This design was run with a modified .lib file in place of the original IHP SG13G2 PDK's. Gate delays, capacitances and power were changed (see the excerpt below), so these are not the results of the original IHP SG13G2. The PDK's .lef, .gds and wire RC files are unchanged.

[src/rtl/instr_fetch_unit.sv]
// rtl/instr_fetch_unit.sv - instruction fetch front end with prefetch queue and redirect
module instr_fetch_unit #(
    parameter logic [31:0] RESET_PC = 32'h0000_0000,
    parameter int          DEPTH    = 2
) (
    input  logic        clk,
    input  logic        rst,
    output logic [31:0] Rom_addr,
    input  logic [31:0] Rom_data,
    output logic        if_valid,
    input  logic        if_ready,
    output logic [31:0] if_instr,
    output logic [31:0] if_pc,
    input  logic        redirect_valid,
    input  logic [31:0] redirect_pc
);
    localparam int PTR_W = (DEPTH > 1) ? $clog2(DEPTH) : 1;
    localparam logic [PTR_W:0]   CNT_MAX = (PTR_W+1)'(DEPTH);
    localparam logic [PTR_W:0]   CNT_ONE = (PTR_W+1)'(1);
    localparam logic [PTR_W-1:0] PTR_ONE = PTR_W'(1);

    logic [31:0]      fetch_pc;
    logic [31:0]      q_pc    [DEPTH];
    logic [31:0]      q_instr [DEPTH];
    logic [PTR_W-1:0] rd_ptr;
    logic [PTR_W-1:0] wr_ptr;
    logic [PTR_W:0]   count;
    logic             pop;
    logic             push;
    logic             redirect_pc_unused;

    // Low redirect bits are discarded; instructions are always word aligned.
    assign redirect_pc_unused = ^redirect_pc[1:0];

    assign Rom_addr = fetch_pc;
    assign if_valid = (count != '0);
    assign if_instr = q_instr[rd_ptr];
    assign if_pc    = q_pc[rd_ptr];

    assign pop  = if_valid & if_ready;
    // A full queue can still accept a word in the same cycle its head leaves.
    assign push = (count < CNT_MAX) | pop;

    always_ff @(posedge clk) begin
        if (rst) begin
            fetch_pc <= RESET_PC;
            rd_ptr   <= '0;
            wr_ptr   <= '0;
            count    <= '0;
        end else if (redirect_valid) begin
            fetch_pc <= {redirect_pc[31:2], 2'b00};
            rd_ptr   <= '0;
            wr_ptr   <= '0;
            count    <= '0;
        end else begin
            if (push) begin
                fetch_pc <= fetch_pc + 32'd4;
                wr_ptr   <= wr_ptr + PTR_ONE;
            end
            if (pop) begin
                rd_ptr <= rd_ptr + PTR_ONE;
            end
            if (push && !pop) begin
                count <= count + CNT_ONE;
            end else if (pop && !push) begin
                count <= count - CNT_ONE;
            end
        end
    end

    // Queue storage needs no reset: entries are only visible while count covers them.
    always_ff @(posedge clk) begin
        if (!rst && !redirect_valid && push) begin
            q_pc[wr_ptr]    <= fetch_pc;
            q_instr[wr_ptr] <= Rom_data;
        end
    end
endmodule
[config.mk]
export PLATFORM = ihp-sg13g2
export DESIGN_NAME = instr_fetch_unit
export DESIGN_NICKNAME = d
export VERILOG_FILES = /design/src/rtl/instr_fetch_unit.sv
export SDC_FILE = /design/constraint.sdc
export NUM_CORES = 1
export LEC_CHECK = 0
export ABC_AREA = 1
export BUFFER_PORTS_ARGS = -buffer_cell sg13g2_buf_2
export CORE_MARGIN = 20
export CORE_UTILIZATION = 55
export DETAILED_ROUTE_END_ITERATION = 7
export GPL_TIMING_DRIVEN = 0
export HOLD_SLACK_MARGIN = 0.06
export LIB_FILES = /design/modified/sg13g2_stdcell_typ_1p20V_25C.lib
export PLACE_DENSITY_LB_ADDON = 0.1
export RECOVER_POWER = 50
export SLEW_MARGIN = 15
export SYNTH_ARGS = -nofsm -noshare
export SYNTH_HDL_FRONTEND = slang
export SYNTH_SLANG_ARGS = --single-unit
[constraint.sdc]
create_clock -name clk -period 4.4 [get_ports clk]
set_input_delay 0.44 -clock clk [delete_from_list [all_inputs] [get_ports clk]]
set_output_delay 0.44 -clock clk [all_outputs]
set_load 0.05 [all_outputs]
[ihp-sg13g2_excerpts/config.mk]
# Some lines of ihp-sg13g2/config.mk
# The design's config.mk overrides what is set with ?=.
export DONT_USE_CELLS += \
sg13g2_lgcp_1 \
sg13g2_sighold \
sg13g2_slgcp_1 \
sg13g2_dfrbp_2
export CORE_MARGIN ?= 17.5
export PLACE_DENSITY ?= 0.65
export MIN_ROUTING_LAYER    ?= Metal2
export MAX_ROUTING_LAYER    ?= Metal5
[ihp-sg13g2_excerpts/tech.lef]
# Some lines of ihp-sg13g2/lef/sg13g2_tech.lef
LAYER Metal1
  TYPE ROUTING ;
  DIRECTION HORIZONTAL ;
  PITCH 0.42 ;
  WIDTH 0.16 ;
END Metal1
LAYER Metal2
  TYPE ROUTING ;
  DIRECTION VERTICAL ;
  PITCH 0.48 ;
  WIDTH 0.20 ;
END Metal2
LAYER Metal3
  TYPE ROUTING ;
  DIRECTION HORIZONTAL ;
  PITCH 0.42 ;
  WIDTH 0.20 ;
END Metal3
LAYER Metal4
  TYPE ROUTING ;
  DIRECTION VERTICAL ;
  PITCH 0.48 ;
  WIDTH 0.20 ;
END Metal4
LAYER Metal5
  TYPE ROUTING ;
  DIRECTION HORIZONTAL ;
  PITCH 0.42 ;
  WIDTH 0.20 ;
END Metal5
# Some lines of ihp-sg13g2/lef/sg13g2_stdcell.lef
SITE CoreSite
  CLASS CORE ;
  SIZE 0.48 BY 3.78 ;
END CoreSite
[ihp-sg13g2_excerpts/setRC.tcl]
# Some lines of ihp-sg13g2/setRC.tcl
# Resistance in kohm and capacitance in pF, per um of wire. Final timing uses extracted values instead.
set_layer_rc -layer Metal2 -resistance 2.53519E-03 -capacitance 1.69121E-04
set_layer_rc -layer Metal3 -resistance 1.54329E-03 -capacitance 1.82832E-04
set_layer_rc -layer Metal4 -resistance 6.31424E-04 -capacitance 1.66454E-04
set_layer_rc -layer Metal5 -resistance 6.84051E-04 -capacitance 8.57431E-05
set_wire_rc -signal -resistance 2.07259E-03 -capacitance 1.73072E-04
set_wire_rc -clock -resistance 2.48603E-03 -capacitance 1.44812E-04
[ihp-sg13g2_excerpts/modified/cells.lib]
/* Modified .lib (not the original IHP SG13G2 values) */
/* An excerpt, not the whole library; the values are the modified ones that the flow read. It holds,
   for a selection of cell families, the type with the most total area after synthesis of run 1.
   Some cells of the worst setup path after synthesis of run 1 are included. Delay tables are given
   for some arcs of that path, cut to the rows and columns near its slews and loads. Further tables
   are examples, with their first few index points only. Everything else is left out. */
/* /design/modified/sg13g2_stdcell_typ_1p20V_25C.lib (modified) */
library (sg13g2_stdcell_typ_1p20V_25C) {
  delay_model : table_lookup;
  capacitive_load_unit (1,pf);
  leakage_power_unit : "1pW";
  time_unit : "1ns";
  voltage_unit : "1V";
  nom_voltage : 1.2;
  power_lut_template (POWER_7x7ds1) {
    variable_1 : input_transition_time;
    variable_2 : total_output_net_capacitance;
  }
  lu_table_template (TIMING_DELAY_7x7ds1) {
    variable_1 : input_net_transition;
    variable_2 : total_output_net_capacitance;
  }
  power_lut_template (passive_POWER_7x1ds1) {
    variable_1 : input_transition_time;
  }
  cell (sg13g2_a21oi_1) {
    area : 9.072;
    cell_leakage_power : 77.8444;
    pin (Y) {
      direction : "output";
      function : "!((A1*A2)+B1)";
      max_capacitance : 0.3;
      internal_power () {
        related_pin : "B1";
        rise_power (POWER_7x7ds1) {
          index_1 ("0.0186, 0.0966, 0.174");
          index_2 ("0.001, 0.0234, 0.039");
          values ( \
            "0.00251345, 0.00301494, 0.00296867", \
            "0.00244683, 0.00273601, 0.00278984", \
            "0.00261942, 0.00265021, 0.0027169" \
          );
        }
      }
    }
    pin (A1) {
      direction : "input";
      capacitance : 0.00304406;
      rise_capacitance : 0.00301578;
      fall_capacitance : 0.00307234;
    }
    pin (A2) {
      direction : "input";
      capacitance : 0.00307998;
      rise_capacitance : 0.00312678;
      fall_capacitance : 0.00303319;
    }
    pin (B1) {
      direction : "input";
      capacitance : 0.00290707;
      rise_capacitance : 0.00297829;
      fall_capacitance : 0.00283587;
    }
  }
  cell (sg13g2_a21oi_2) {
    area : 14.5152;
    pin (Y) {
      direction : "output";
      function : "!((A1*A2)+B1)";
      max_capacitance : 0.6;
      timing () {
        related_pin : "A2";
        timing_sense : negative_unate;
        timing_type : combinational;
        cell_fall (TIMING_DELAY_7x7ds1) {
          index_1 ("0.0186, 0.0966");
          index_2 ("0.001, 0.0468");
          values ( \
            "0.0358381, 0.121374", \
            "0.0604564, 0.154275" \
          );
        }
      }
    }
    pin (A1) {
      direction : "input";
      capacitance : 0.00587117;
      rise_capacitance : 0.00581569;
      fall_capacitance : 0.00592664;
    }
    pin (A2) {
      direction : "input";
      capacitance : 0.00614108;
      rise_capacitance : 0.00623307;
      fall_capacitance : 0.00604909;
    }
    pin (B1) {
      direction : "input";
      capacitance : 0.00569651;
      rise_capacitance : 0.00583947;
      fall_capacitance : 0.00555355;
    }
  }
  cell (sg13g2_and2_1) {
    area : 9.072;
    cell_leakage_power : 162.38;
    pin (X) {
      direction : "output";
      function : "(A*B)";
      max_capacitance : 0.3;
      timing () {
        related_pin : "A";
        timing_sense : positive_unate;
        timing_type : combinational;
        cell_rise (TIMING_DELAY_7x7ds1) {
          index_1 ("0.0186, 0.0966");
          index_2 ("0.001, 0.0234, 0.039");
          values ( \
            "0.0828719, 0.168853, 0.223481", \
            "0.123109, 0.210306, 0.26484" \
          );
        }
      }
    }
    pin (A) {
      direction : "input";
      capacitance : 0.00251713;
      rise_capacitance : 0.00251893;
      fall_capacitance : 0.00251533;
    }
    pin (B) {
      direction : "input";
      capacitance : 0.00251076;
      rise_capacitance : 0.0025636;
      fall_capacitance : 0.00245791;
    }
  }
  cell (sg13g2_buf_1) {
    area : 7.2576;
    cell_leakage_power : 68.3965;
    pin (X) {
      direction : "output";
      function : "A";
      max_capacitance : 0.3;
      timing () {
        related_pin : "A";
        timing_sense : positive_unate;
        timing_type : combinational;
        cell_rise (TIMING_DELAY_7x7ds1) {
          index_1 ("0.0186, 0.0966");
          index_2 ("0.001, 0.0234");
          values ( \
            "0.0680902, 0.157982", \
            "0.113675, 0.204442" \
          );
        }
      }
    }
    pin (A) {
      direction : "input";
      capacitance : 0.0024671;
      rise_capacitance : 0.00249908;
      fall_capacitance : 0.00243511;
    }
  }
  cell (sg13g2_dfrbpq_1) {
    area : 48.9888;
    cell_leakage_power : 520.726;
    pin (Q) {
      direction : "output";
      function : "IQ";
      max_capacitance : 0.3;
      timing () {
        related_pin : "CLK";
        timing_sense : non_unate;
        timing_type : rising_edge;
        cell_rise (TIMING_DELAY_7x7ds1) {
          index_1 ("0.0186, 0.0966");
          index_2 ("0.0648, 0.108");
          values ( \
            "0.343477, 0.46541", \
            "0.382139, 0.504152" \
          );
        }
      }
    }
    pin (CLK) {
      direction : "input";
      capacitance : 0.00282507;
      rise_capacitance : 0.00302874;
      fall_capacitance : 0.00258746;
      internal_power () {
        rise_power (passive_POWER_7x1ds1) {
          index_1 ("0.0186, 0.0966");
          values ( \
            "0.0107154, 0.0103407" \
          );
        }
      }
    }
    pin (D) {
      direction : "input";
      capacitance : 0.00144801;
      rise_capacitance : 0.00143772;
      fall_capacitance : 0.00145831;
    }
    pin (RESET_B) {
      direction : "input";
      capacitance : 0.00518839;
      rise_capacitance : 0.00519852;
      fall_capacitance : 0.00517995;
    }
    ff (IQ,IQN) {
      clear : "RESET_B'";
      clocked_on : "CLK";
      next_state : "D";
    }
  }
  cell (sg13g2_inv_1) {
    area : 5.4432;
    cell_leakage_power : 42.2121;
    pin (Y) {
      direction : "output";
      function : "!(A)";
      max_capacitance : 0.3;
    }
    pin (A) {
      direction : "input";
      capacitance : 0.00289612;
      rise_capacitance : 0.00294839;
      fall_capacitance : 0.00284387;
    }
  }
  cell (sg13g2_inv_2) {
    area : 7.2576;
    pin (Y) {
      direction : "output";
      function : "!(A)";
      max_capacitance : 0.6;
      timing () {
        related_pin : "A";
        timing_sense : negative_unate;
        timing_type : combinational;
        cell_rise (TIMING_DELAY_7x7ds1) {
          index_1 ("0.0186, 0.0966");
          index_2 ("0.001, 0.0468");
          values ( \
            "0.0241404, 0.113808", \
            "0.0454457, 0.171067" \
          );
        }
      }
    }
    pin (A) {
      direction : "input";
      capacitance : 0.00573163;
      rise_capacitance : 0.00583416;
      fall_capacitance : 0.00562908;
    }
  }
  cell (sg13g2_mux2_1) {
    area : 18.144;
    cell_leakage_power : 197.071;
    pin (X) {
      direction : "output";
      function : "(!S*A0)+(S*A1)";
      max_capacitance : 0.3;
      timing () {
        related_pin : "A0";
        timing_sense : positive_unate;
        timing_type : combinational;
        cell_rise (TIMING_DELAY_7x7ds1) {
          index_1 ("0.0186, 0.0966, 0.174");
          index_2 ("0.001, 0.0234");
          values ( \
            "0.0762072, 0.144328", \
            "0.110464, 0.178905", \
            "0.133775, 0.203078" \
          );
        }
      }
    }
    pin (A0) {
      direction : "input";
      capacitance : 0.00278055;
      rise_capacitance : 0.00282301;
      fall_capacitance : 0.00273808;
    }
    pin (A1) {
      direction : "input";
      capacitance : 0.00288461;
      rise_capacitance : 0.0029269;
      fall_capacitance : 0.00284232;
    }
    pin (S) {
      direction : "input";
      capacitance : 0.00505031;
      rise_capacitance : 0.00509659;
      fall_capacitance : 0.00500403;
    }
  }
  cell (sg13g2_nand2_1) {
    area : 7.2576;
    cell_leakage_power : 112.119;
    pin (Y) {
      direction : "output";
      function : "!(A*B)";
      max_capacitance : 0.3;
    }
    pin (A) {
      direction : "input";
      capacitance : 0.00380943;
      rise_capacitance : 0.00386448;
      fall_capacitance : 0.00375437;
    }
    pin (B) {
      direction : "input";
      capacitance : 0.00393112;
      rise_capacitance : 0.00408676;
      fall_capacitance : 0.00377546;
    }
  }
  cell (sg13g2_nand2b_1) {
    area : 9.072;
    pin (Y) {
      direction : "output";
      function : "!(!A_N*B)";
      max_capacitance : 0.3;
      timing () {
        related_pin : "B";
        timing_sense : negative_unate;
        timing_type : combinational;
        cell_fall (TIMING_DELAY_7x7ds1) {
          index_1 ("0.0966, 0.174");
          index_2 ("0.001, 0.0234");
          values ( \
            "0.0734029, 0.201559", \
            "0.0905111, 0.238597" \
          );
        }
      }
    }
    pin (A_N) {
      direction : "input";
      capacitance : 0.00295968;
      rise_capacitance : 0.00299917;
      fall_capacitance : 0.00292018;
    }
    pin (B) {
      direction : "input";
      capacitance : 0.00399349;
      rise_capacitance : 0.0041497;
      fall_capacitance : 0.00383729;
    }
  }
  cell (sg13g2_nor2_1) {
    area : 7.2576;
    cell_leakage_power : 72.1434;
    pin (Y) {
      direction : "output";
      function : "!(A+B)";
      max_capacitance : 0.3;
      internal_power () {
        related_pin : "B";
        rise_power (POWER_7x7ds1) {
          index_1 ("0.0186, 0.0966");
          index_2 ("0.001, 0.0234");
          values ( \
            "0.00212556, 0.00252312", \
            "0.00204618, 0.0022821" \
          );
        }
      }
    }
    pin (A) {
      direction : "input";
      capacitance : 0.00383126;
      rise_capacitance : 0.00379535;
      fall_capacitance : 0.00386717;
    }
    pin (B) {
      direction : "input";
      capacitance : 0.00367802;
      rise_capacitance : 0.00377089;
      fall_capacitance : 0.00358513;
    }
  }
  cell (sg13g2_nor2_2) {
    area : 10.8864;
    pin (Y) {
      direction : "output";
      function : "!(A+B)";
      max_capacitance : 0.3;
      timing () {
        related_pin : "B";
        timing_sense : negative_unate;
        timing_type : combinational;
        cell_rise (TIMING_DELAY_7x7ds1) {
          index_1 ("0.174, 0.3294, 0.6408");
          index_2 ("0.001, 0.0234");
          values ( \
            "0.0751967, 0.195552", \
            "0.0929188, 0.248046", \
            "0.116187, 0.322489" \
          );
        }
      }
    }
    pin (A) {
      direction : "input";
      capacitance : 0.00731218;
      rise_capacitance : 0.00725458;
      fall_capacitance : 0.00736979;
    }
    pin (B) {
      direction : "input";
      capacitance : 0.00706144;
      rise_capacitance : 0.00724641;
      fall_capacitance : 0.00687646;
    }
  }
  cell (sg13g2_o21ai_1) {
    area : 9.072;
    cell_leakage_power : 159.566;
    pin (Y) {
      direction : "output";
      function : "!((A1+A2)*B1)";
      max_capacitance : 0.3;
      timing () {
        related_pin : "A1";
        timing_sense : negative_unate;
        timing_type : combinational;
        cell_rise (TIMING_DELAY_7x7ds1) {
          index_1 ("0.0186, 0.0966, 0.174");
          index_2 ("0.001, 0.0234, 0.039");
          values ( \
            "0.0989254, 0.330968, 0.489856", \
            "0.141115, 0.378927, 0.538235", \
            "0.168548, 0.419972, 0.579863" \
          );
        }
      }
    }
    pin (A1) {
      direction : "input";
      capacitance : 0.00357384;
      rise_capacitance : 0.00367203;
      fall_capacitance : 0.00347566;
    }
    pin (A2) {
      direction : "input";
      capacitance : 0.00354104;
      rise_capacitance : 0.00373919;
      fall_capacitance : 0.00334288;
    }
    pin (B1) {
      direction : "input";
      capacitance : 0.00340221;
      rise_capacitance : 0.0034976;
      fall_capacitance : 0.00330682;
    }
  }
  cell (sg13g2_tiehi) {
    area : 7.2576;
    cell_leakage_power : 49.9368;
    pin (L_HI) {
      direction : "output";
      function : "1";
    }
  }
  cell (sg13g2_xnor2_1) {
    area : 14.5152;
    cell_leakage_power : 210.348;
    pin (Y) {
      direction : "output";
      function : "!(A^B)";
      max_capacitance : 0.3;
      timing () {
        related_pin : "A";
        timing_sense : non_unate;
        timing_type : combinational;
        cell_rise (TIMING_DELAY_7x7ds1) {
          index_1 ("0.0186, 0.0966");
          index_2 ("0.001, 0.0234");
          values ( \
            "0.0815942, 0.279622", \
            "0.122907, 0.327875" \
          );
        }
      }
    }
    pin (A) {
      direction : "input";
      capacitance : 0.00522826;
      rise_capacitance : 0.00525913;
      fall_capacitance : 0.0051974;
    }
    pin (B) {
      direction : "input";
      capacitance : 0.00473213;
      rise_capacitance : 0.00475194;
      fall_capacitance : 0.00471232;
    }
  }
}
Results with the modified .lib:
# The excerpt's cells in the synthesized netlist of run 1
[synth_cell_usage]
columns = ["lib_cell", "n", "total_area_um2"]
rows = [
  ["dfrbpq_1", 159, 7789.2],
  ["a21oi_1", 164, 1487.8],
  ["nor2_1", 161, 1168.5],
  ["mux2_1", 62, 1124.9],
  ["inv_1", 86, 468.1],
  ["buf_1", 48, 348.4],
  ["o21ai_1", 17, 154.2],
  ["nand2_1", 14, 101.6],
  ["xnor2_1", 5, 72.6],
  ["inv_2", 4, 29.0],
  ["nand2b_1", 3, 27.2],
  ["a21oi_2", 1, 14.5],
  ["nor2_2", 1, 10.9],
  ["and2_1", 1, 9.1],
  ["tiehi", 1, 7.3],
  ["types not in the excerpt (10)", 53, 577.9],
  ["total", 780, 13391.2],
]

# Worst setup path after synthesis of run 1, arc by arc
# OpenSTA, ideal clock, no wires.
[synth_path_start]
path_kind = "register -> register"
launch_clk_at_ns = 0.0000
[synth_arcs]
columns = ["lib_cell", "arc", "edge_in_out", "input_slew_ns", "fanout", "load_cap_pF", "arc_delay_ns"]
rows = [
  ["dfrbpq_1", "CLK->Q", "rise->rise", 0.0000, 5, 0.0674, 0.3417],
  ["inv_2", "A->Y", "rise->fall", 0.2852, 3, 0.0135, 0.1189],
  ["nor3_2", "A->Y", "fall->rise", 0.0906, 4, 0.0145, 0.1860],
  ["nand4_1", "A->Y", "rise->fall", 0.1649, 4, 0.0177, 0.2978],
  ["nor3_2", "C->Y", "fall->rise", 0.2966, 3, 0.0116, 0.1929],
  ["nand4_1", "A->Y", "rise->fall", 0.1758, 3, 0.0132, 0.2544],
  ["nor3_2", "C->Y", "fall->rise", 0.2457, 4, 0.0143, 0.1994],
  ["nand4_1", "A->Y", "rise->fall", 0.1862, 3, 0.0132, 0.2580],
  ["nor3_2", "C->Y", "fall->rise", 0.2441, 4, 0.0139, 0.1963],
  ["nand3_1", "A->Y", "rise->fall", 0.1831, 4, 0.0167, 0.2462],
  ["nor3_2", "C->Y", "fall->rise", 0.2239, 5, 0.0174, 0.2140],
  ["nand3_1", "A->Y", "rise->fall", 0.2038, 3, 0.0161, 0.2481],
  ["nor2_2", "B->Y", "fall->rise", 0.2209, 4, 0.0147, 0.1606],
  ["nand2b_1", "B->Y", "rise->fall", 0.1349, 1, 0.0038, 0.0988],
  ["nand2_1", "A->Y", "fall->rise", 0.0588, 1, 0.0062, 0.0614],
  ["a21oi_2", "A2->Y", "rise->fall", 0.0656, 1, 0.0056, 0.0598],
  ["inv_2", "A->Y", "fall->rise", 0.0412, 1, 0.0014, 0.0313],
]
[synth_capture]
arrival_ns = 3.1656
required_ns = 4.2818
setup_slack_ns = 1.1162

Results with the modified .lib:
==> run summary, run 1 <==
outcome - finished with violations
failing checks - max-fanout violations
static leakage - 392 nW
Least-Margin Pin Slew - 423 ps
clock-pin transition on the worst setup and hold timing paths - 40 ps
number of buffers added for setup after CTS - 0
CP Data Required Time - 4840 ps
filler-free cell count of the finished design - 1,191
signed area change from the synthesized netlist to the final layout - 32.3%
worst slack, placed - 732 ps
number of distinct standard cells referenced by the synthesized netlist - 25
Max Slew Vio Count - 0
Max Clk Rate - 261 MHz
Worst Hold Depth - 3
global-route wire length before repair - 46.0 mm
Residual DRC - 0
Arrival @ worst endpoint - 4270 ps
cell with the most instances after synthesis - sg13g2_a21oi_1
fraction of final layout cells with drive strength greater than 1 - 14.4%
CTS tree - done
Cell Rows - 40
Reg2Reg Capture Point - Rom_addr[31]$_SDFFE_PP0P_
Resize count post-CTS - 0
R2R Setup Slk - 570 ps
die boundary width - 196 µm
crit share post-route - 87.1%
library cell appearing most often on the critical path - sg13g2_nor3_2
# nets final - 1,260
Fin Setup TNS - 0 ps
power density cells - 258 nW/µm²
count of final setup violators - 0
number of antenna-violating nets in the routed design - 0
Total Die Area - 38,400 µm²
number of buffers added by the clock tree synthesis step - 49
kind of end point of the critical path - register
Inst Count DP - 1,141
sequential area share after synthesis - 58.2%
Worst Hold Launch - redirect_pc[10]
grt total ovfl - 0
total vias in the final route - 6,350
total global routing track utilization - 10.3%
final hold vios - 0
share of the synthesized area in the top cell type - 58.2%
vias in the first global route - 7,017
count of port buffers added during placement - 157
core occupancy in the finished layout - 75.4%
well tap count - 0
synthesized area per cell - 17.2 µm²
clock root buffer master - sg13g2_buf_8
pins over their fanout limit - 1
antenna diode count - 0
number of cells on the worst reg-to-reg path - 16
clock latency reported for the late side of the worst-skew pair - 560 ps
number of register bits inferred by synthesis - 159
top post-synthesis cells by area - sg13g2_dfrbpq_1 58%, sg13g2_a21oi_1 11%, sg13g2_nor2_1 8.7%, sg13g2_mux2_1 8.4%, sg13g2_inv_1 3.5%
gpl congestion - 0.574
starting density of the core - 57.0%
iteration count of the initial detailed-routing pass - 4
count of routing violations after the opening detailed-route iteration - 262
end of the worst hold path - Rom_addr[10]$_SDFFE_PP0P_
post-layout worst setup margin - 567 ps
slew margin rel. - 83.1%
final critical path time including I/O delays and setup - 3830 ps
post-synthesis cell type with the largest combined area - sg13g2_dfrbpq_1
synthesized instance count - 780
worst hold path class - input pin to register
number of buffers inserted by hold repair at cts - 0
Slowest cell on crit path - sg13g2_nand4_1
critical path class - register to register
summed instance area of the synthesized netlist - 13,400 µm²
maximum number of pins on one net before global-route repair - 17
Crit path max-delay family - simple AND/OR/NAND/NOR gates
Critical path buffers and inverters - 1
flip-flop cell with the highest count after synthesis - sg13g2_dfrbpq_1
top-level I/O count - 165
post-detailed-route wirelength per cell - 24.5 µm
Vert. Die Dim - 196 µm
Yosys Warn Count - 1
antenna violations before repair - 0
maximum fanout encountered on the critical timing path - 5
peak supply drop - 2.66 mV
worst path cell trace - nand2_1 -> nor3_2 -> nand4_1 -> nor3_2 -> nand4_1 -> nor3_2 -> nand4_1 -> nor3_2 -> nand3_1 -> nor3_2 -> nand3_1 -> nor2_2 -> nand2b_1 -> nand2_1 -> a21oi_2 -> inv_2
kind of start point of the critical path - register
cell types with the highest counts after synthesis - 164 x sg13g2_a21oi_1, 161 x sg13g2_nor2_1, 159 x sg13g2_dfrbpq_1, 86 x sg13g2_inv_1, 62 x sg13g2_mux2_1
H-tree levels - 5
core box area - 23,500 µm²
Max Cap Viol - 0
highest cell delay on the worst timing path - 390 ps
post-DR vias/cell - 5.33
launch point of the worst reg-to-reg path - Rom_addr[2]$_SDFFE_PP0P_
unrepaired setup endpoints after global routing - no
number of clock sinks seen by CTS - 159
total wire length - 29.2 mm
HPWL after detailed placement - 22.2 mm
Worst Clk Skew - 6.93 ps
maximum count of clock buffers along a single path - 3
cell usage in the layout (no fill, tap or decap), types with 2 or more instances in the layout:
cell type,instances
sg13g2_a21oi_1,164
sg13g2_nor2_1,161
sg13g2_dfrbpq_1,159
sg13g2_tiehi,159
sg13g2_buf_1,136
sg13g2_buf_2,112
sg13g2_inv_1,87
sg13g2_mux2_1,62
sg13g2_buf_8,33
sg13g2_a22oi_1,24
sg13g2_o21ai_1,17
sg13g2_buf_16,16
sg13g2_nand2_1,15
sg13g2_nor3_1,9
sg13g2_nand3_1,6
sg13g2_nor3_2,5
sg13g2_xnor2_1,5
sg13g2_inv_2,4
sg13g2_tielo,4
sg13g2_nand4_1,3
sg13g2_nand2b_1,3
sg13g2_a221oi_1,2
metal layers:
layer / wire (µm) / vias up / global-route usage (%)
Metal1: - / 3389 / -
Metal2: 15000 / 2869 / 24.8
Metal3: 13400 / 90 / 17.2
Metal4: 735 / 2 / 0.0918
Metal5: 4 / - / 0
worst register-to-register path: stages, from the launching register on:
cell	delay, ps
sg13g2_dfrbpq_1	220
sg13g2_nand2_1	170
sg13g2_nor3_2	220
sg13g2_nand4_1	390
sg13g2_nor3_2	240
sg13g2_nand4_1	300
sg13g2_nor3_2	240
sg13g2_nand4_1	300
sg13g2_nor3_2	230
sg13g2_nand3_1	320
sg13g2_nor3_2	270
sg13g2_nand3_1	310
sg13g2_nor2_2	200
sg13g2_nand2b_1	130
sg13g2_nand2_1	70
sg13g2_a21oi_2	60
sg13g2_inv_2	30
state kept, by name, indices dropped and copies added, names as in the netlist, named ones only:
name	cells
q_instr	64
Rom_addr	30
rd_ptr	1
wr_ptr	1
count	2
q_pc	60
cell type report:
cell class / instances / area, µm²
tie: 163 / 1180
sequential: 159 / 7790
fill: 1085 / 5790
buffer: 48 / 348
clock inverter: 1 / 5.44
multi-input combinational: 481 / 4740
clock buffer: 49 / 1500
timing repair buffer: 200 / 1650
inverter: 90 / 497
how the worst max path moves through the flow:
| stage | startpoint | end | slack (ps) | depth (start not counted) |
|---|---|---|---|---|
| final | Rom_addr[2]$_SDFFE_PP0P_ | Rom_addr[31]$_SDFFE_PP0P_ | 570 | 16 |
| after global placement | Rom_addr[4]$_SDFFE_PP0P_ | Rom_addr[31]$_SDFFE_PP0P_ | 710 | 16 |
| after floorplan | Rom_addr[4]$_SDFFE_PP0P_ | Rom_addr[31]$_SDFFE_PP0P_ | 1120 | 16 |
| after global routing | Rom_addr[2]$_SDFFE_PP0P_ | Rom_addr[31]$_SDFFE_PP0P_ | 170 | 16 |
| after detailed placement | Rom_addr[4]$_SDFFE_PP0P_ | Rom_addr[31]$_SDFFE_PP0P_ | 730 | 16 |
| after CTS | Rom_addr[4]$_SDFFE_PP0P_ | Rom_addr[31]$_SDFFE_PP0P_ | 680 | 16 |
stage by stage:
step | area [µm²] | hold WS [ps] | total power, mW
after floorplan | 14600 | 297 | 2.67
after global placement | 16000 | 308 | 2.86
after detailed placement | 16300 | 311 | 2.88
after CTS | 17800 | 68.7 | 4.60
after global routing | 17700 | 60.1 | 4.73
final | 17700 | 92.2 | 4.58
power by group:
group / internal (mW) / switching, mW
Clock: 1.22 / 0.507
Combinational: 0.199 / 0.397
Sequential: 2.17 / 0.0918
kinds of logic (layout without fill, tap and decap cells):
family	Yosys count	count (layout)	synth area share (%)
buffers and inverters	138	388	6.31
other	2	163	0.108
muxes	62	62	8.40
and+or+nand+nor	206	206	11.9
AOI/OAI and AO/OA	208	208	14.5
xor gates and xnor gates	5	5	0.542
DFF	159	159	58.2
Power figures use the tool's default switching activity.
==> run 2, diff against run 1 <==
--- a/config.mk
+++ b/config.mk
@@ -13,9 +13,9 @@
 export GPL_TIMING_DRIVEN = 0
 export HOLD_SLACK_MARGIN = 0.06
 export LIB_FILES = /design/modified/sg13g2_stdcell_typ_1p20V_25C.lib
-export PLACE_DENSITY_LB_ADDON = 0.1
+export PLACE_DENSITY = 0.84
 export RECOVER_POWER = 50
-export SLEW_MARGIN = 15
+export SLEW_MARGIN = 20
 export SYNTH_ARGS = -nofsm -noshare
 export SYNTH_HDL_FRONTEND = slang
 export SYNTH_SLANG_ARGS = --single-unit
Results with the modified .lib:
==> run 2 against run 1 <==
  * The run still ends with max-fanout violations unresolved
  * Power up 0.19%
  * Critical path depth unchanged
  * Hold slack better by 5.3 ps
  * Sequential power about the same
  * Sequential cell count unchanged
  * Highest routed layer unchanged
  * Critical path type unchanged
  * Sequential share of layout area down 0.41 points
==> run summary, run 2 (synthesized netlist as in run 1, its figures left out) <==
outcome - finished with violations
failing checks - max-fanout violations
power density cells - 256 nW/µm² (-0.74%)
Least-Margin Pin Slew - 395 ps (-28.1 ps)
post-DR vias/cell - 5.39 (+1.0%)
number of buffers added for setup after CTS - 0 (unchanged)
antenna diode count - 0 (unchanged)
antenna violations before repair - 0 (unchanged)
clock root buffer master - sg13g2_buf_8
CP Data Required Time - 4840 ps (about the same)
maximum number of pins on one net before global-route repair - 17 (unchanged)
commonest cells after routing, fill and taps aside - 164 x sg13g2_a21oi_1, 161 x sg13g2_nor2_1, 159 x sg13g2_dfrbpq_1, 159 x sg13g2_tiehi, 136 x sg13g2_buf_1
starting density of the core - 57.0% (unchanged)
highest cell delay on the worst timing path - 380 ps (about the same)
total global routing track utilization - 10.3% (+0.020 points)
H-tree levels - 5 (unchanged)
number of buffers added by the clock tree synthesis step - 49 (unchanged)
top-level I/O count - 165 (unchanged)
number of antenna-violating nets in the routed design - 0 (unchanged)
gpl congestion - 0.577 (+0.45%)
fraction of final layout cells with drive strength greater than 1 - 14.4% (-0.037 points)
Total Die Area - 38,400 µm² (unchanged)
Metal2 Routed Length - 16.0 mm (+6.6%)
core box area - 23,500 µm² (unchanged)
clock-pin transition on the worst setup and hold timing paths - 40 ps (about the same)
post-layout worst setup margin - 459 ps (-109 ps)
Fin Setup TNS - 0 ps (unchanged)
count of routing violations after the opening detailed-route iteration - 328 (+25%)
# nets final - 1,270 (+0.79%)
pins over their fanout limit - 1 (unchanged)
register with the most flip-flops - q_instr
iteration count of the initial detailed-routing pass - 7 (+3)
HPWL after detailed placement - 22.8 mm (+2.9%)
Residual DRC - 0 (unchanged)
flip-flop count of the largest register, all copies and words added - 64 (unchanged)
Filler Cells Inserted - 1,042 (-4.0%)
final critical path time including I/O delays and setup - 3940 ps (+109 ps)
grt total ovfl - 0 (unchanged)
signed area change from the synthesized netlist to the final layout - 33.6%
number of clock sinks seen by CTS - 159 (unchanged)
global-route wire length before repair - 45.9 mm (-0.36%)
slew margin rel. - 84.2% (+1.1 points)
total vias in the final route - 6,468 (+1.9%)
final hold vios - 0 (unchanged)
Resize count post-CTS - 0 (unchanged)
maximum count of clock buffers along a single path - 3 (unchanged)
Arrival @ worst endpoint - 4380 ps (+110 ps)
worst path cell trace - inv_2 -> nor3_2 -> nand4_1 -> nor3_2 -> nand4_1 -> nor3_2 -> nand4_1 -> nor3_2 -> nand3_1 -> nor3_2 -> nand3_1 -> nor2_2 -> nand2b_1 -> nand2_1 -> a21oi_2 -> inv_2
CTS tree - done
post-detailed-route wirelength per cell - 25.0 µm (+2.1%)
critical path class - register to register
peak supply drop - 4.95 mV (+86%)
Cell Rows - 40 (unchanged)
crit share post-route - 89.6% (+2.5 points)
clock latency reported for the late side of the worst-skew pair - 560 ps (about the same)
worst hold path class - input pin to register
Routed Metal3 length - 13.2 mm (-1.9%)
library cell appearing most often on the critical path - sg13g2_nor3_2
Vert. Die Dim - 196 µm (unchanged)
static leakage - 393 nW (+0.22%)
detailed-routed wire length on Metal4 - 864 µm (+18%)
Max Slew Vio Count - 0 (unchanged)
die boundary width - 196 µm (unchanged)
kind of end point of the critical path - register
total wire length - 30.0 mm (+3.0%)
core occupancy in the finished layout - 76.1% (+0.71 points)
worst slack, placed - 558 ps (-174 ps)
vias in the first global route - 6,740 (-3.9%)
Slowest cell on crit path - sg13g2_nand4_1
well tap count - 0 (unchanged)
Max Clk Rate - 254 MHz (-2.8%)
count of port buffers added during placement - 157 (unchanged)
maximum fanout encountered on the critical timing path - 5 (unchanged)
number of buffers inserted by hold repair at cts - 0 (unchanged)
Worst Clk Skew - 9.00 ps (+2.07 ps)
count of final setup violators - 0 (unchanged)
kind of start point of the critical path - register
most frequent standard cell in the layout excluding fill and tap cells - sg13g2_a21oi_1
Max Cap Viol - 0 (unchanged)
worst-case hold slack - 97.5 ps (+5.28 ps)
unrepaired setup endpoints after global routing - no
run 2: critical path, delay by kind of cell (launching register included):
kind / cells / cell delay, ps
flip-flops: 1 / 250
AO/OA/AOI/OAI: 1 / 70
AND/OR/NAND/NOR: 13 / 3370
buffers and inverters: 2 / 140
run 2: worst paths after layout:
| check | from | cells after the start | slack, ps | end |
|---|---|---|---|---|
| max | Rom_addr[4]$_SDFFE_PP0P_ | 16 | 460 | Rom_addr[31]$_SDFFE_PP0P_ |
| min | redirect_pc[10] | 3 | 100 | Rom_addr[10]$_SDFFE_PP0P_ |
| max reg2reg | Rom_addr[4]$_SDFFE_PP0P_ | 16 | 460 | Rom_addr[31]$_SDFFE_PP0P_ |
| min reg2reg | q_instr[1][1]$_DFFE_PP_ | 2 | 320 | q_instr[1][1]$_DFFE_PP_ |
run 2: metrics by stage:
| step | cells | power (mW) | area, µm² |
|---|---|---|---|
| finish | 1201 | 4.59 | 17900 |
| global route | 1201 | 4.74 | 17900 |
| CTS | 1191 | 4.60 | 17800 |
| detailed placement | 1141 | 2.89 | 16300 |
| global placement | 1098 | 2.85 | 16000 |
| floorplan | 941 | 2.67 | 14600 |
run 2: area by class of cell:
type,instances,area [µm²],area share [%]
sequential,159,7790,43.5
clock inverter,1,5.44,0.0304
buffer,48,348,1.95
inverter,90,497,2.78
timing repair buffer,210,1820,10.2
clock buffer,49,1500,8.41
tie,163,1180,6.61
multi-input combinational,481,4740,26.5
run 2: layer usage:
metal | part of all wire [%] | global-route usage (%)
Metal2 | 53 | 26.4
Metal3 | 44 | 16.0
Metal4 | 2.9 | 0.172
Metal5 | 0.020 | 0
run 2: where the power goes:
part	internal (mW)	switching, mW	total, mW
registers	2.17	0.0956	2.26
logic	0.204	0.405	0.609
clock network	1.22	0.499	1.72
==> run 3, diff against run 2 <==
--- a/config.mk
+++ b/config.mk
@@ -15,6 +15,7 @@
 export LIB_FILES = /design/modified/sg13g2_stdcell_typ_1p20V_25C.lib
 export PLACE_DENSITY = 0.84
 export RECOVER_POWER = 50
+export REMOVE_ABC_BUFFERS = 1
 export SLEW_MARGIN = 20
 export SYNTH_ARGS = -nofsm -noshare
 export SYNTH_HDL_FRONTEND = slang
Results with the modified .lib:
==> run 3 against run 2 <==
  * Utilization decreased by 1.2 points
  * The flow still finishes with violations (max-fanout violations)
  * Sequential share of layout area increased by 0.69 points
  * Hold slack improved by 5.9 ps
  * Clock skew decreased by 1.1 ps
  * Register-to-register slack improved by 70 ps
  * Combinational power decreased by 2%
  * Critical path depth increased by 1
  * Sequential cell count unchanged
==> run summary, run 3 (synthesized netlist as in run 1, its figures left out) <==
outcome - finished with violations
failing checks - max-fanout violations
HPWL after detailed placement - 22.4 mm (-1.7%)
flip-flop count of the largest register, all copies and words added - 64 (unchanged)
clock-pin transition on the worst setup and hold timing paths - 40 ps (about the same)
fraction of final layout cells with drive strength greater than 1 - 14.5% (+0.051 points)
kind of end point of the critical path - register
maximum count of clock buffers along a single path - 3 (unchanged)
power density cells - 259 nW/µm² (+1.1%)
global-route wire length before repair - 44.8 mm (-2.4%)
Cell Rows - 40 (unchanged)
well tap count - 0 (unchanged)
Crit path max-delay family - simple AND/OR/NAND/NOR gates
top-level I/O count - 165 (unchanged)
signed area change from the synthesized netlist to the final layout - 31.5%
crit share post-route - 88.1% (-1.5 points)
total vias in the final route - 6,379 (-1.4%)
Residual DRC - 0 (unchanged)
H-tree levels - 5 (unchanged)
placed cell area - 16,200 µm² (-0.75%)
worst path cell trace - inv_2 -> nor3_2 -> nand4_1 -> buf_1 -> nor3_2 -> nand4_1 -> nor3_2 -> nand4_1 -> nor3_2 -> nand3_1 -> nor3_2 -> nand3_1 -> nor2_2 -> nand2b_1 -> nand2_1 -> a21oi_2 -> inv_2
grt total ovfl - 0 (unchanged)
detailed-routed wire length on Metal4 - 750 µm (-13%)
most frequent standard cell in the layout excluding fill and tap cells - sg13g2_a21oi_1
number of buffers inserted by hold repair at cts - 0 (unchanged)
count of final setup violators - 0 (unchanged)
register with the most flip-flops - q_instr
final hold vios - 0 (unchanged)
worst-case hold slack - 103 ps (+5.91 ps)
commonest cells after routing, fill and taps aside - 164 x sg13g2_a21oi_1, 161 x sg13g2_nor2_1, 159 x sg13g2_dfrbpq_1, 159 x sg13g2_tiehi, 124 x sg13g2_buf_1
number of buffers added by the clock tree synthesis step - 49 (unchanged)
clock latency reported for the late side of the worst-skew pair - 550 ps (about the same)
static leakage - 403 nW (+2.5%)
number of clock sinks seen by CTS - 159 (unchanged)
CP Data Required Time - 4840 ps (about the same)
Slowest cell on crit path - sg13g2_nand4_1
Max Clk Rate - 258 MHz (+1.7%)
die boundary width - 196 µm (unchanged)
kind of start point of the critical path - register
peak supply drop - 3.48 mV (-30%)
worst hold path class - input pin to register
post-DR vias/cell - 5.42 (+0.72%)
antenna violations before repair - 0 (unchanged)
Max Slew Vio Count - 0 (unchanged)
number of buffers added for setup after CTS - 0 (unchanged)
Critical path buffers and inverters - 3 (+1)
core box area - 23,500 µm² (unchanged)
worst slack, placed - 532 ps (-25.7 ps)
slew margin rel. - 83.7% (-0.53 points)
critical path class - register to register
pins over their fanout limit - 1 (unchanged)
highest cell delay on the worst timing path - 340 ps (-40 ps)
maximum number of pins on one net before global-route repair - 17 (unchanged)
count of routing violations after the opening detailed-route iteration - 357 (+8.8%)
# nets final - 1,245 (-2.0%)
gpl congestion - 0.543 (-5.9%)
unrepaired setup endpoints after global routing - no
number of antenna-violating nets in the routed design - 0 (unchanged)
iteration count of the initial detailed-routing pass - 6 (-1)
CTS tree - done
vias in the first global route - 6,650 (-1.3%)
Vert. Die Dim - 196 µm (unchanged)
total global routing track utilization - 10.1% (-0.27 points)
count of port buffers added during placement - 158 (+0.64%)
post-detailed-route wirelength per cell - 24.4 µm (-2.4%)
clock root buffer master - sg13g2_buf_8
Least-Margin Pin Slew - 408 ps (+13.3 ps)
Worst Clk Skew - 7.87 ps (-1.14 ps)
Arrival @ worst endpoint - 4310 ps (-70 ps)
post-route total power - 4.57 mW (-0.44%)
starting density of the core - 57.0% (unchanged)
library cell appearing most often on the critical path - sg13g2_nor3_2
cell area after layout - 17,600 µm² (-1.6%)
final critical path time including I/O delays and setup - 3870 ps (-66.8 ps)
Metal2 Routed Length - 15.4 mm (-3.9%)
total wire length - 28.7 mm (-4.5%)
Routed Metal3 length - 12.6 mm (-4.6%)
Max Cap Viol - 0 (unchanged)
post-layout worst setup margin - 526 ps (+66.8 ps)
Total Die Area - 38,400 µm² (unchanged)
Resize count post-CTS - 0 (unchanged)
antenna diode count - 0 (unchanged)
maximum fanout encountered on the critical timing path - 5 (unchanged)
-- run 3: cell count changes in the layout (fill, tap and decap cells not counted) --
cell / previous run / this run
sg13g2_buf_1: 136 / 124
sg13g2_dlygate4sd3_1: 10 / 0
sg13g2_buf_2: 112 / 109
-- run 3: final timing paths --
kind | endpoint | from | cells past startpoint | slack, ps
worst max register to register | Rom_addr[31]$_SDFFE_PP0P_ | Rom_addr[4]$_SDFFE_PP0P_ | 17 | 530
worst min register to register | q_instr[1][10]$_DFFE_PP_ | q_instr[1][10]$_DFFE_PP_ | 2 | 320
worst max-delay path | Rom_addr[31]$_SDFFE_PP0P_ | Rom_addr[4]$_SDFFE_PP0P_ | 17 | 530
worst min-delay path | q_instr[0][28]$_DFFE_PP_ | Rom_data[28] | 3 | 100
-- run 3: metrics by stage --
stage / TNS [ps] / util (%) / instances
6_report: 0 / 74.9 / 1176
5_1_grt: 0 / 74.9 / 1176
4_1_cts: 0 / 75.2 / 1174
3_5_place_dp: 0 / 68.8 / 1124
3_3_place_gp: -311 / 66.5 / 1051
2_1_floorplan: 0 / - / 893
-- run 3: cell type report --
type	instances	area [µm²]
clock inverter	1	5.44
multi-input combinational	481	4740
fill	1073	5900
inverter	90	497
clock buffer	49	1500
sequential	159	7790
tie	163	1180
timing repair buffer	233	1890
-- run 3: routing by layer --
layer	share of wire, %	GRT usage (%)
Metal3	44	15.7
Metal5	0	0
Metal4	2.6	0.126
Metal2	54	25.5
-- run 3: tightest hold or removal path, delay by kind of cell --
family	cells	cell delay, ps
AO/OA/AOI/OAI	1	50
buffers and inverters	2	130
-- run 3: where the power goes --
group	internal, mW	switching [mW]
logic	0.195	0.399
registers	2.17	0.0943
clock network	1.22	0.496
total	3.58	0.989
